[config.mk]
export PLATFORM = ihp-sg13g2
export DESIGN_NAME = uart_cmd_ctrl
export DESIGN_NICKNAME = d
export VERILOG_FILES = /design/src/rtl/uart_cmd_ctrl.sv
export SDC_FILE = /design/constraint.sdc
export NUM_CORES = 1
export LEC_CHECK = 0
export BUFFER_PORTS_ARGS = -buffer_cell sg13g2_buf_2
export CAP_MARGIN = 20
export CORE_MARGIN = 18
export CORE_UTILIZATION = 40
export CTS_CLUSTER_SIZE = 6
export DETAILED_ROUTE_END_ITERATION = 12
export HOLD_SLACK_MARGIN = 0.06
export PLACE_DENSITY = 0.66
export SETUP_SLACK_MARGIN = 0.02
export SLEW_MARGIN = 40
export SYNTH_ARGS = -nofsm -noshare
export SYNTH_HDL_FRONTEND = slang
export SYNTH_SLANG_ARGS = --single-unit
[constraint.sdc]
create_clock -name sys_clk -period 1.9 [get_ports sys_clk]
set_clock_uncertainty 0.2 [all_clocks]
set_input_delay 0.095 -clock sys_clk [delete_from_list [all_inputs] [get_ports sys_clk]]
set_output_delay 0.095 -clock sys_clk [all_outputs]
set_load 0.05 [all_outputs]
[src/rtl/uart_cmd_ctrl.sv]
// UART command controller: decodes single-byte commands (optional argument byte), holds the
// Sobel control registers, counts camera frames and sequences multi-byte responses onto UART TX.
module uart_cmd_ctrl #(
    parameter int unsigned CLK_FREQ         = 27_000_000,
    parameter int unsigned ARG_TIMEOUT_CYC  = CLK_FREQ / 10,
    parameter logic [7:0]  THRESH_DEFAULT   = 8'd64,
    parameter logic        SOBEL_EN_DEFAULT = 1'b0
) (
    input  logic        sys_clk,
    input  logic        sys_resetn,
    input  logic [7:0]  rx_data,
    input  logic        rx_valid,
    output logic [7:0]  tx_data,
    output logic        tx_valid,
    input  logic        tx_ready,
    input  logic        cam_vsync,
    output logic        sobel_enable,
    output logic [7:0]  sobel_threshold,
    output logic [15:0] frame_count,
    output logic        cmd_busy,
    output logic        err_flag
);

    localparam int unsigned     TO_W    = $clog2(ARG_TIMEOUT_CYC);
    localparam logic [TO_W-1:0] TO_LAST = TO_W'(ARG_TIMEOUT_CYC - 1);

    localparam logic [7:0] CMD_EN     = 8'h53;
    localparam logic [7:0] CMD_DIS    = 8'h73;
    localparam logic [7:0] CMD_THRESH = 8'h54;
    localparam logic [7:0] CMD_READ   = 8'h52;
    localparam logic [7:0] CMD_DUMP   = 8'h44;
    localparam logic [7:0] RESP_OK    = 8'h4B;
    localparam logic [7:0] RESP_ERR   = 8'h45;

    typedef enum logic [1:0] {
        IDLE,
        WAIT_ARG,
        RESP
    } state_t;

    state_t          state_q, state_d;
    logic [7:0]      tx_data_q, tx_data_d;
    logic            tx_valid_q, tx_valid_d;
    logic [7:0]      resp_b1_q, resp_b1_d;
    logic            resp_more_q, resp_more_d;
    logic [TO_W-1:0] to_cnt_q, to_cnt_d;
    logic            sobel_en_q, sobel_en_d;
    logic [7:0]      thresh_q, thresh_d;
    logic            err_q, err_d;
    logic            busy_q, busy_d;

    logic            vs_meta_q, vs_sync_q, vs_prev_q;
    logic [15:0]     frame_cnt_q;
    logic            vs_rise;

    // Frame counter: 2-FF synchronizer, then rising-edge detect on the synchronized level.
    assign vs_rise = vs_sync_q & ~vs_prev_q;

    always_ff @(posedge sys_clk or negedge sys_resetn) begin
        if (!sys_resetn) begin
            vs_meta_q   <= 1'b0;
            vs_sync_q   <= 1'b0;
            vs_prev_q   <= 1'b0;
            frame_cnt_q <= '0;
        end else begin
            vs_meta_q <= cam_vsync;
            vs_sync_q <= vs_meta_q;
            vs_prev_q <= vs_sync_q;
            if (vs_rise) begin
                frame_cnt_q <= frame_cnt_q + 16'd1;
            end
        end
    end

    always_ff @(posedge sys_clk or negedge sys_resetn) begin
        if (!sys_resetn) begin
            state_q     <= IDLE;
            tx_data_q   <= '0;
            tx_valid_q  <= 1'b0;
            resp_b1_q   <= '0;
            resp_more_q <= 1'b0;
            to_cnt_q    <= '0;
            sobel_en_q  <= SOBEL_EN_DEFAULT;
            thresh_q    <= THRESH_DEFAULT;
            err_q       <= 1'b0;
            busy_q      <= 1'b0;
        end else begin
            state_q     <= state_d;
            tx_data_q   <= tx_data_d;
            tx_valid_q  <= tx_valid_d;
            resp_b1_q   <= resp_b1_d;
            resp_more_q <= resp_more_d;
            to_cnt_q    <= to_cnt_d;
            sobel_en_q  <= sobel_en_d;
            thresh_q    <= thresh_d;
            err_q       <= err_d;
            busy_q      <= busy_d;
        end
    end

    always_comb begin
        state_d     = state_q;
        tx_data_d   = tx_data_q;
        tx_valid_d  = tx_valid_q;
        resp_b1_d   = resp_b1_q;
        resp_more_d = resp_more_q;
        to_cnt_d    = to_cnt_q;
        sobel_en_d  = sobel_en_q;
        thresh_d    = thresh_q;
        err_d       = err_q;

        unique case (state_q)
            IDLE: begin
                if (rx_valid) begin
                    state_d     = RESP;
                    tx_valid_d  = 1'b1;
                    tx_data_d   = RESP_OK;
                    resp_more_d = 1'b0;
                    case (rx_data)
                        CMD_EN:  sobel_en_d = 1'b1;
                        CMD_DIS: sobel_en_d = 1'b0;
                        CMD_THRESH: begin
                            state_d    = WAIT_ARG;
                            tx_valid_d = 1'b0;
                            to_cnt_d   = '0;
                        end
                        // The snapshot is the registered count, so a same-cycle increment is excluded.
                        CMD_READ: begin
                            tx_data_d   = frame_cnt_q[15:8];
                            resp_b1_d   = frame_cnt_q[7:0];
                            resp_more_d = 1'b1;
                        end
                        CMD_DUMP: begin
                            tx_data_d   = thresh_q;
                            resp_b1_d   = {sobel_en_q, err_q, 6'b0};
                            resp_more_d = 1'b1;
                            err_d       = 1'b0;
                        end
                        default: begin
                            tx_data_d = RESP_ERR;
                            err_d     = 1'b1;
                        end
                    endcase
                end
            end
            WAIT_ARG: begin
                if (rx_valid) begin
                    thresh_d    = rx_data;
                    state_d     = RESP;
                    tx_valid_d  = 1'b1;
                    tx_data_d   = RESP_OK;
                    resp_more_d = 1'b0;
                end else if (to_cnt_q == TO_LAST) begin
                    state_d     = RESP;
                    tx_valid_d  = 1'b1;
                    tx_data_d   = RESP_ERR;
                    resp_more_d = 1'b0;
                    err_d       = 1'b1;
                end else begin
                    to_cnt_d = to_cnt_q + TO_W'(1);
                end
            end
            RESP: begin
                if (rx_valid) begin
                    err_d = 1'b1;
                end
                if (tx_valid_q && tx_ready) begin
                    if (resp_more_q) begin
                        tx_data_d   = resp_b1_q;
                        resp_more_d = 1'b0;
                    end else begin
                        tx_valid_d = 1'b0;
                        state_d    = IDLE;
                    end
                end
            end
            default: state_d = IDLE;
        endcase

        busy_d = (state_d != IDLE);
    end

    assign tx_data         = tx_data_q;
    assign tx_valid        = tx_valid_q;
    assign sobel_enable    = sobel_en_q;
    assign sobel_threshold = thresh_q;
    assign frame_count     = frame_cnt_q;
    assign cmd_busy        = busy_q;
    assign err_flag        = err_q;

endmodule

---- After elaboration in Yosys (flattened, before gate mapping) ----
Index checks and enable logic that the tools add are counted.
word-level totals
  output and inout bits ................... 36
  bits in registers ....................... 72
  input bits .............................. 13
cells by class
  reductions and logical operators ........ 18
  equality and inequality tests ........... 19
  bitwise logic cells ..................... 2
  add/subtract/negate cells ............... 2
  multiplexer cells ....................... 39
operators with widths
  kind                                                 count
  two-way mux 22 bit                                   4
  one-hot mux 8 bit (3 select lines)                   2
  one-hot mux 22 bit (2 select lines)                  1
  equality test 8 x 7 -> 1 bit, second input constant  5
  two-way mux 8 bit                                    5
  adder 22 x 1 -> 22 bit, second input constant        1
  equality test 22 bit, second input constant          1
  inequality test 2 bit, second input constant         9
  adder 16 x 1 -> 16 bit, second input constant        1
  one-hot mux 8 bit (2 select lines)                   1
  AND reduction 5 bit                                  3
  two-way mux 1 bit                                    14
  two-way mux 2 bit                                    6
  one-hot mux 1 bit (3 select lines)                   3
  nonzero test 2 bit                                   4
  one-hot mux 2 bit (3 select lines)                   1
  AND reduction 3 bit                                  2
  AND reduction 6 bit                                  1
  one-hot mux 1 bit (2 select lines)                   2
  AND reduction 4 bit                                  1
  OR reduction 4 bit                                   1
  inequality test 3 bit, second input constant         1
  nonzero test 3 bit                                   1
  OR reduction 3 bit                                   1
  9 further kinds                                      9

---- Depth between registers and ports, before layout ----
Gate-level depths: netlist (run 1).
  depth in word-level cells ............... 5
  depth in mapped cells ................... 8
  mapped depth without buffers ............ 5

---- Worst setup path after synthesis (run 1) ----
OpenSTA, ideal clock, no wires.
  kind .................................... reg2reg
  start point ............................. reg frame_cnt_q[0] (netlist: frame_count[0])
  end point ............................... reg frame_cnt_q[15] (netlist: frame_count[15])
  cell stages (with the launch flop) ...... 6
  data required time ...................... 1.570 ns
  period minus slack after synthesis ...... 1.582 ns
  buffers on the path ..................... 0
  data arrival time ....................... 1.252 ns
  slack ................................... 0.318 ns
  cells stage by stage .................... dfrbpq_1 > nand3_1 > nor4_2 > and4_1 > nand4_1 > xnor2_1
between the ends
  longest elaborated chain between the ends .. 1
ends and longest elaborated chain
  element                   line  source
  start: declaration        53    logic [15:0] frame_cnt_q;
  start signal: assignment  70    frame_cnt_q <= frame_cnt_q + 16'd1;
  adder 16 x 1 -> 16 bit    70
No other way between the ends.
A chain may end at the register's enable or synchronous reset.

---- Final worst setup path (run 1) ----
  start point ............................. reg to_cnt_q[2]
  end point ............................... reg to_cnt_q[21]
between the ends
  longest elaborated chain between the ends .. 4
ends and longest elaborated chain
  element                              line  source
  start: declaration                   46    logic [TO_W-1:0] to_cnt_q, to_cnt_d;
  start signal: assignment             93    to_cnt_q <= to_cnt_d;
  adder 22 x 1 -> 22 bit               160   to_cnt_d = to_cnt_q + TO_W'(1);
  two-way mux 22 bit                   153   end else if (to_cnt_q == TO_LAST) begin
  two-way mux 22 bit                   147   if (rx_valid) begin
  one-hot mux 22 bit (2 select lines)  112   unique case (state_q)
Parallel ways exist; a longest one is shown, timed or not. The select of a mux whose other input is x is not followed.

==> results.sh, run 1 <==
export IMPL_grt_use_metal2=0.159
export IMPL_firstDrtPassIters=5
export IMPL_core_sq_um=16800
export IMPL_cp_startpoint="to_cnt_q[2]$_DFFE_PN0P_"
export IMPL_tap_cells=0
export IMPL_die_w_um=167
export IMPL_grt_pass1_vias=3329
export IMPL_place_congestion=0.486
export IMPL_yosys_warnings=1
export IMPL_grt_use_total=0.0654
export IMPL_cts_made_buffers=17
export IMPL_worstPathRequired_ns=1.91
export IMPL_drt_first_iter_violations=132
export IMPL_drt_vias_per_instance=6.24
export IMPL_seq_area_frac_synth=0.511
export IMPL_layout_common_cells="72 x dfrbpq_1, 52 x buf_2, 35 x nand2_1"
export IMPL_hold_path_class="flop to flop"
export IMPL_status="finished with violations"
export IMPL_clock_sinks=72
export IMPL_htree_levels=4
export IMPL_max_freq_ghz=0.595
export IMPL_syn_area_sq_um=6900
export IMPL_grt_pass1_wl_um=21100
export IMPL_synthCells=401
export IMPL_num_vias=3195
export IMPL_r2r_end="to_cnt_q[21]$_DFFE_PN0P_"
export IMPL_cp_max_fo=7
export IMPL_wl_per_cell_um=25.4
export IMPL_grt_ovfl_total=0
export IMPL_reg2reg_setup_slack_ns=0.22
export IMPL_syn_num_nets=414
export IMPL_reg2reg_from="to_cnt_q[2]$_DFFE_PN0P_"
export IMPL_io_buffers=48
export IMPL_crit_cells=5
export IMPL_initial_utilization=0.410
export IMPL_clkLatencyLatePin_ns=0.33
export IMPL_final_common_cell="dfrbpq_1"
export IMPL_rsz0062_at_grt="no"
export IMPL_maxSlewViolCount=0
export IMPL_worst_pin_slew_ns=0.473
export IMPL_grt_busiest_layer="Metal2"
export IMPL_num_rows=34
export IMPL_p_leak_nw=585
export IMPL_critPathLaunchType="flop"
export IMPL_crit_slowest_cell="nand4_1"
export IMPL_grtUsagemetal3=0.108
export IMPL_reg2reg_depth=5
export IMPL_end_kind="flop"
export IMPL_cts_tree="done"
export IMPL_cp_top_family="simple AND/OR/NAND/NOR gates"
export IMPL_grt_max_degree=17
export IMPL_cp_common_cell="nand4_1"
export IMPL_crit_path_end="to_cnt_q[21]$_DFFE_PN0P_"
export IMPL_io_pins=49
export IMPL_cts_resized=0
export IMPL_synth_seq_cells=72
export IMPL_max_slew_margin=0.811
export IMPL_tns_ns=0
export IMPL_arrival_ns=1.69
export IMPL_syn_area_per_cell_sq_um=17.2
export IMPL_die_area_sq_um=28000
export IMPL_drv_fanout=1
export IMPL_violations="fanout limit"
export IMPL_antenna_found_initial=0
export IMPL_drc=0
export IMPL_place_detailed_hpwl_um=10100
export IMPL_cts_buffer_depth=2
export IMPL_cts_root_buf="buf_4"
export IMPL_critPathKind="flop to flop"
export IMPL_yosysUniqueCellTypes=33
export IMPL_hold_viol_final=0
export IMPL_antenna_cells=0
export IMPL_setup_viol=0
export IMPL_cp_slowest_stage_delay_ns=0.29
export IMPL_cts_clk_slew_worst_paths_ns=0.03
export IMPL_antenna_left=0
export IMPL_area_growth_pct=18.7
export IMPL_maxCapViolCount=0
export IMPL_critical_path_cell_chain="nand4_1, nor2_2, nand4_1, nor3_1, mux2_1"
export IMPL_final_nets=519
export IMPL_pre_cts_ws_ns=0.238
export IMPL_power_density_nw_per_um2=503
export IMPL_fin_crit_sh=0.885
export IMPL_crit_buf_inv=0
export IMPL_ir_drop_uv=4720
export IMPL_period_minus_slack_ns=1.68
export IMPL_grtUsagemetal4=0
export IMPL_layout_setup_ws_ns=0.219
export IMPL_wl_um=13000
export IMPL_drive_gt1_frac=0.152
export IMPL_dieHeight_um=167
## registers in the layout (all words and copies together), names as in the netlist, 2 cells and up
name and cells:
to_cnt_q 22, frame_count 16, sobel_threshold 8, state_q 2, resp_b1_q 8, tx_data 8
## cell type report
cell class | instances | area, sq um
Multi-Input combinational cell | 287 | 3090
Timing Repair Buffer | 102 | 996
Inverter | 26 | 142
Sequential cell | 72 | 3530
Clock inverter | 8 | 43.5
Fill cell | 984 | 8650
Clock buffer | 17 | 392
## per-layer routing
layer	wire [um]	vias up
Metal1	-	1677
Metal3	6040	45
Metal4	165	0
Metal5	0	-
Metal2	6780	1473
## worst min-delay path, stage by stage (launching register included)
cell,delay [ns]
dfrbpq_1,0.18
nand2_1,0.04
o21ai_1,0.04
## cells by family (layout without fill, tap and decap cells)
group,Yosys count,count (layout),synth area share
compound gates,58,58,0.0851
xor+xnor,23,23,0.0484
buf+inv,42,153,0.0407
flops,72,72,0.511
mux,23,23,0.0605
simple gates,183,183,0.254
## worst min-delay path by stage
stage                                          end                            from  cells past startpoint
floorplan                      vs_meta_q$_DFF_PN0_                       cam_vsync                      0
CTS                 sobel_threshold[6]$_DFFE_PN1P_                      rx_data[6]                      3
detailed placement             vs_sync_q$_DFF_PN0_             vs_meta_q$_DFF_PN0_                      0
global route        sobel_threshold[6]$_DFFE_PN1P_  sobel_threshold[6]$_DFFE_PN1P_                      2
global placement               vs_meta_q$_DFF_PN0_                       cam_vsync                      1
finish              sobel_threshold[6]$_DFFE_PN1P_  sobel_threshold[6]$_DFFE_PN1P_                      2
## what timing repair did
action                    CTS  global route
setup buffers               0             0
hold endpoints to repair   63             1
hold buffers               16             1
## synthesized netlist by cell type, drive strengths merged
master	instances	area, sq um
xnor2	18	261
a22oi	11	119
nand2b	9	87.1
or2	5	45.4
nand3b	5	63.5
dfrbpq	72	3530
nor3	9	96.2
or4	5	72.6
a21o	7	88.9
and4	6	87.1
mux2	23	417
xor2	5	72.6
nor2	29	214
nand2	35	254
a221oi	2	29.0
nand3	25	227
nand4	19	207
buf	16	140
a21oi	9	87.1
and3	6	76.2
inv	26	142
nor2b	12	109
nor4	7	109
or3	2	25.4
and2	9	81.6
o21ai	29	263
## report_power, final
part	internal, mW	switching, mW
Sequential	2.25	0.0858
Combinational	0.259	0.461
Clock	0.646	0.418
## per-stage QoR
step / power, mW / hold WS [ns] / utilization / instance area [sq um] / cells
after detailed placement: 3.06 / -0.0140 / 0.444 / 7480 / 470
after global placement: 3.05 / -0.0134 / 0.444 / 7480 / 470
after CTS: 4.14 / 0.0727 / 0.486 / 8180 / 511
after floorplan: 2.85 / -0.0728 / - / 6900 / 401
final: 4.12 / 0.0881 / 0.487 / 8190 / 512
after global routing: 4.29 / 0.0992 / 0.487 / 8190 / 512
Power figures use the tool's default switching activity.
==> inputs of run 2 (changes only) <==
CTS_BUF_LIST = sg13g2_buf_2   (was not set)
==> results.sh, run 2 (synthesized netlist as in run 1, its figures left out) <==
export IMPL_crit_cells=6
export IMPL_grt_pass1_wl_um=21100
export IMPL_cp_max_fo=8
export IMPL_layout_common_cells="72 x dfrbpq_1, 69 x buf_2, 35 x nand2_1"
export IMPL_area_growth_pct=15.3
export IMPL_reg2reg_depth=6
export IMPL_hold_viol_final=0
export IMPL_pwr_share_clk=0.148
export IMPL_final_common_cell="dfrbpq_1"
export IMPL_critical_path_cell_chain="nand4_1, nor4_2, nand3_1, buf_1, nand4_1, mux2_1"
export IMPL_critPathLaunchType="flop"
export IMPL_cp_top_family="simple AND/OR/NAND/NOR gates"
export IMPL_setup_viol=0
export IMPL_worstPathRequired_ns=1.91
export IMPL_cts_made_buffers=17
export IMPL_antenna_left=0
export IMPL_violations="fanout limit"
export IMPL_place_congestion=0.486
export IMPL_maxCapViolCount=0
export IMPL_postCtsSetupBuffers=0
export IMPL_critPathKind="flop to flop"
export IMPL_cp_slowest_stage_delay_ns=0.30
export IMPL_cp_common_cell="nand4_1"
export IMPL_num_vias=3203
export IMPL_firstDrtPassIters=4
export IMPL_rsz0062_at_grt="no"
export IMPL_arrival_ns=1.70
export IMPL_die_w_um=167
export IMPL_p_leak_nw=591
export IMPL_io_pins=49
export IMPL_clkLatencyLatePin_ns=0.33
export IMPL_pwr_share_comb=0.202
export IMPL_maxSlewViolCount=0
export IMPL_grt_pass1_vias=3322
export IMPL_die_area_sq_um=28000
export IMPL_antenna_cells=0
export IMPL_worst_pin_slew_ns=0.489
export IMPL_cts_root_buf="buf_2"
export IMPL_max_freq_ghz=0.591
export IMPL_switching_share=0.249
export IMPL_wl_um=13000
export IMPL_tns_ns=0
export IMPL_cts_buffer_depth=2
export IMPL_min_path_cells=2
export IMPL_p_int_mw=2.68
export IMPL_fin_crit_sh=0.890
export IMPL_dieHeight_um=167
export IMPL_grt_max_degree=17
export IMPL_grt_ovfl_total=0
export IMPL_core_sq_um=16800
export IMPL_hold_slack_ns=0.0961
export IMPL_drt_first_iter_violations=141
export IMPL_period_minus_slack_ns=1.69
export IMPL_power_density_nw_per_um2=448
export IMPL_place_detailed_hpwl_um=10100
export IMPL_wl_per_cell_um=25.5
export IMPL_crit_slowest_cell="nor4_2"
export IMPL_drv_fanout=1
export IMPL_p_switching_mw=0.889
export IMPL_ir_drop_uv=4640
export IMPL_htree_levels=4
export IMPL_grt_use_total=0.0653
export IMPL_crit_buf_inv=1
export IMPL_cts_clk_slew_worst_paths_ns=0.06
export IMPL_seq_power_share=0.650
export IMPL_largest_reg_flops=22
export IMPL_io_buffers=48
export IMPL_antenna_found_initial=0
export IMPL_largest_register="to_cnt_q"
export IMPL_num_rows=34
export IMPL_max_slew_margin=0.805
export IMPL_cts_tree="done"
export IMPL_end_kind="flop"
export IMPL_cts_hold_buf=16
export IMPL_cts_resized=0
export IMPL_drive_gt1_frac=0.152
export IMPL_final_nets=519
export IMPL_hold_path_class="flop to flop"
export IMPL_tap_cells=0
export IMPL_initial_utilization=0.410
export IMPL_clock_sinks=72
export IMPL_drc=0
export IMPL_status="finished with violations"
export IMPL_drt_vias_per_instance=6.26
-- run 2: area by class of cell --
class	instances	area, sq um
Inverter	26	142
Sequential cell	72	3530
Clock inverter	8	43.5
Timing Repair Buffer	102	996
Multi-Input combinational cell	287	3090
Clock buffer	17	154
Fill cell	1006	8890
-- run 2: power groups by stage --
stage / Sequential [mW] / Combinational (mW) / Clock (mW)
2_1_floorplan: 2.53 / 0.323 / 0
3_3_place_gp: 2.35 / 0.699 / 0
3_5_place_dp: 2.36 / 0.704 / 0
4_1_cts: 2.32 / 0.725 / 0.539
5_1_grt: 2.33 / 0.788 / 0.606
6_report: 2.32 / 0.721 / 0.529
-- run 2: path summary, 6_finish.rpt --
kind,slack (ns),endpoint,startpoint
setup / recovery,0.21,to_cnt_q[3]$_DFFE_PN0P_,to_cnt_q[2]$_DFFE_PN0P_
hold / removal,0.1,sobel_threshold[6]$_DFFE_PN1P_,sobel_threshold[6]$_DFFE_PN1P_
setup reg to reg,0.21,to_cnt_q[3]$_DFFE_PN0P_,to_cnt_q[2]$_DFFE_PN0P_
hold reg to reg,0.1,sobel_threshold[6]$_DFFE_PN1P_,sobel_threshold[6]$_DFFE_PN1P_
max in group asynchronous,0.77,tx_data[4]$_DFFE_PN0P_,sys_resetn
min in group asynchronous,0.16,resp_b1_q[3]$_DFFE_PN0P_,sys_resetn
-- run 2: worst min-delay path: stages, from the launching register on --
cell	delay, ns
dfrbpq_1	0.19
nand2_1	0.04
o21ai_1	0.04
-- run 2: metrics by stage --
stage          worst slack [ns]  std cells  cell area [sq um]  power (mW)  utilization
6_report                  0.209        512               7960        3.57        0.472
3_5_place_dp              0.238        470               7480        3.06        0.444
2_1_floorplan             0.318        401               6900        2.85            -
3_3_place_gp              0.227        470               7480        3.05        0.444
5_1_grt                  0.0484        512               7960        3.73        0.472
4_1_cts                   0.212        511               7940        3.59        0.471
-- run 2: layer usage --
| metal | vias up | GRT usage | part of all wire | wire, um |
|---|---|---|---|---|
| Metal5 | - | 0 | 0 | 0 |
| Metal4 | 0 | 0 | 0.021 | 271 |
| Metal3 | 52 | 0.110 | 0.47 | 6080 |
| Metal2 | 1481 | 0.157 | 0.51 | 6690 |
| Metal1 | 1670 | - | - | - |
==> inputs of run 3 (changes only) <==
CELL_PAD_IN_SITES_DETAIL_PLACEMENT = 0   (was not set)
CELL_PAD_IN_SITES_GLOBAL_PLACEMENT = 1   (was not set)
PLACE_DENSITY = 0.78   (was 0.66)
clock period = 1.8 ns   (was 1.9 ns; I/O delays follow)
==> results.sh, run 3 (synthesized netlist as in run 1, its figures left out) <==
export IMPL_critPathLaunchType="input pin"
export IMPL_violations="fanout limit"
export IMPL_ir_drop_uv=4830
export IMPL_grtUsagemetal4=0
export IMPL_grt_busiest_layer="Metal2"
export IMPL_antenna_left=0
export IMPL_wl_um=13200
export IMPL_dieHeight_um=167
export IMPL_pre_cts_ws_ns=0.179
export IMPL_hold_path_class="flop to flop"
export IMPL_cts_buffer_depth=2
export IMPL_grtUsagemetal3=0.111
export IMPL_io_pins=49
export IMPL_clkLatencyLatePin_ns=0.33
export IMPL_arrival_ns=1.75
export IMPL_io_buffers=48
export IMPL_tns_ns=0
export IMPL_drt_first_iter_violations=151
export IMPL_drt_vias_per_instance=6.16
export IMPL_wl_metal2_um=6630
export IMPL_power_density_nw_per_um2=473
export IMPL_p_leak_nw=589
export IMPL_max_slew_margin=0.840
export IMPL_grt_ovfl_total=0
export IMPL_dp_cells=476
export IMPL_reg2reg_depth=6
export IMPL_rsz0062_at_grt="no"
export IMPL_cp_max_fo=8
export IMPL_grt_pass1_wl_um=21600
export IMPL_maxSlewViolCount=0
export IMPL_drv_fanout=1
export IMPL_die_w_um=167
export IMPL_clock_sinks=72
export IMPL_cts_tree="done"
export IMPL_antenna_found_initial=0
export IMPL_core_sq_um=16800
export IMPL_fillers=1000
export IMPL_fin_crit_sh=0.960
export IMPL_num_rows=34
export IMPL_htree_levels=4
export IMPL_maxCapViolCount=0
export IMPL_period_minus_slack_ns=1.73
export IMPL_place_detailed_hpwl_um=10000
export IMPL_final_common_cell="dfrbpq_1"
export IMPL_drive_gt1_frac=0.142
export IMPL_place_congestion=0.489
export IMPL_drc=0
export IMPL_grt_max_degree=17
export IMPL_antenna_cells=0
export IMPL_largest_register="to_cnt_q"
export IMPL_hold_viol_final=0
export IMPL_cts_root_buf="buf_2"
export IMPL_worst_pin_slew_ns=0.402
export IMPL_setup_viol=0
export IMPL_max_freq_ghz=0.578
export IMPL_grt_use_metal2=0.165
export IMPL_worstPathRequired_ns=1.82
export IMPL_cts_clk_slew_worst_paths_ns=0.07
export IMPL_end_kind="flop"
export IMPL_firstDrtPassIters=4
export IMPL_cts_made_buffers=17
export IMPL_die_area_sq_um=28000
export IMPL_min_path_cells=2
export IMPL_fin_cells=520
export IMPL_critPathKind="input pin to flop"
export IMPL_layout_setup_ws_ns=0.0712
export IMPL_grt_use_total=0.0675
export IMPL_grt_pass1_vias=3386
export IMPL_final_nets=527
export IMPL_num_vias=3201
export IMPL_status="finished with violations"
export IMPL_post_route_util=0.475
export IMPL_tap_cells=0
export IMPL_wl_metal3_um=6230
export IMPL_area_growth_pct=15.9
export IMPL_wl_per_cell_um=25.4
export IMPL_initial_utilization=0.410
export IMPL_layout_common_cells="72 x dfrbpq_1, 66 x buf_2, 44 x buf_1"
export IMPL_largest_reg_flops=22
export IMPL_dr_wl_metal4_um=327
run 3: cell types whose count changed in the layout (fill, tap and decap cells not counted):
cell | before | now
buf_1 | 32 | 44
buf_2 | 69 | 66
buf_4 | 1 | 0
run 3: cell type report:
| cell class | count | area (sq um) | share of cell area |
|---|---|---|---|
| clock buffers | 17 | 154 | 0.0193 |
| flip-flops and latches | 72 | 3530 | 0.441 |
| repair buffers | 110 | 1040 | 0.130 |
| multi-input cells | 287 | 3090 | 0.387 |
| clock inverters | 8 | 43.5 | 0.00544 |
| inverters | 26 | 142 | 0.0177 |
run 3: worst max-delay path: stages:
cell	delay [ns]
dlygate4sd3_1	0.34
buf_2	0.08
nor2b_1	0.23
buf_1	0.22
and4_1	0.22
nand2_1	0.09
nand2_1	0.06
o21ai_1	0.04
dlygate4sd3_1	0.38
run 3: power breakdown:
group / internal [mW] / switching, mW
logic: 0.273 / 0.486
registers: 2.35 / 0.0986
clock network: 0.197 / 0.373
total: 2.82 / 0.958
run 3: stage by stage:
stage          hold slack, ns  power [mW]  instance area (sq um)
2_1_floorplan         -0.0778        3.01                   6900
3_3_place_gp          -0.0166        3.22                   7510
3_5_place_dp          -0.0161        3.23                   7510
4_1_cts                0.0955        3.81                   7990
5_1_grt                0.0920        3.95                   8000
6_report               0.0942        3.78                   8000
run 3: path summary, 6_finish.rpt:
kind | startpoint | endpoint | slack, ns
max | rx_data[6] | sobel_enable$_DFFE_PN0P_ | 0.07
min | sobel_threshold[6]$_DFFE_PN1P_ | sobel_threshold[6]$_DFFE_PN1P_ | 0.09
max reg2reg | to_cnt_q[2]$_DFFE_PN0P_ | to_cnt_q[0]$_DFFE_PN0P_ | 0.18
min reg2reg | sobel_threshold[6]$_DFFE_PN1P_ | sobel_threshold[6]$_DFFE_PN1P_ | 0.09
max in group asynchronous | sys_resetn | sobel_threshold[5]$_DFFE_PN0P_ | 0.72
min in group asynchronous | sys_resetn | to_cnt_q[10]$_DFFE_PN0P_ | 0.17
run 3: repair_timing:
item / 4_1_cts / 5_1_grt
hold endpoints to repair: 55 / 0
setup endpoints to repair: 0 / 3
hold buffers: 17 / 0
setup buffers: 0 / 2
resized for setup: 0 / 0
run 3: metal layers:
| metal | vias up | part of all wire |
|---|---|---|
| Metal5 | - | 0.0015 |
| Metal4 | 2 | 0.025 |
| Metal3 | 58 | 0.47 |
| Metal2 | 1447 | 0.50 |
| Metal1 | 1694 | - |
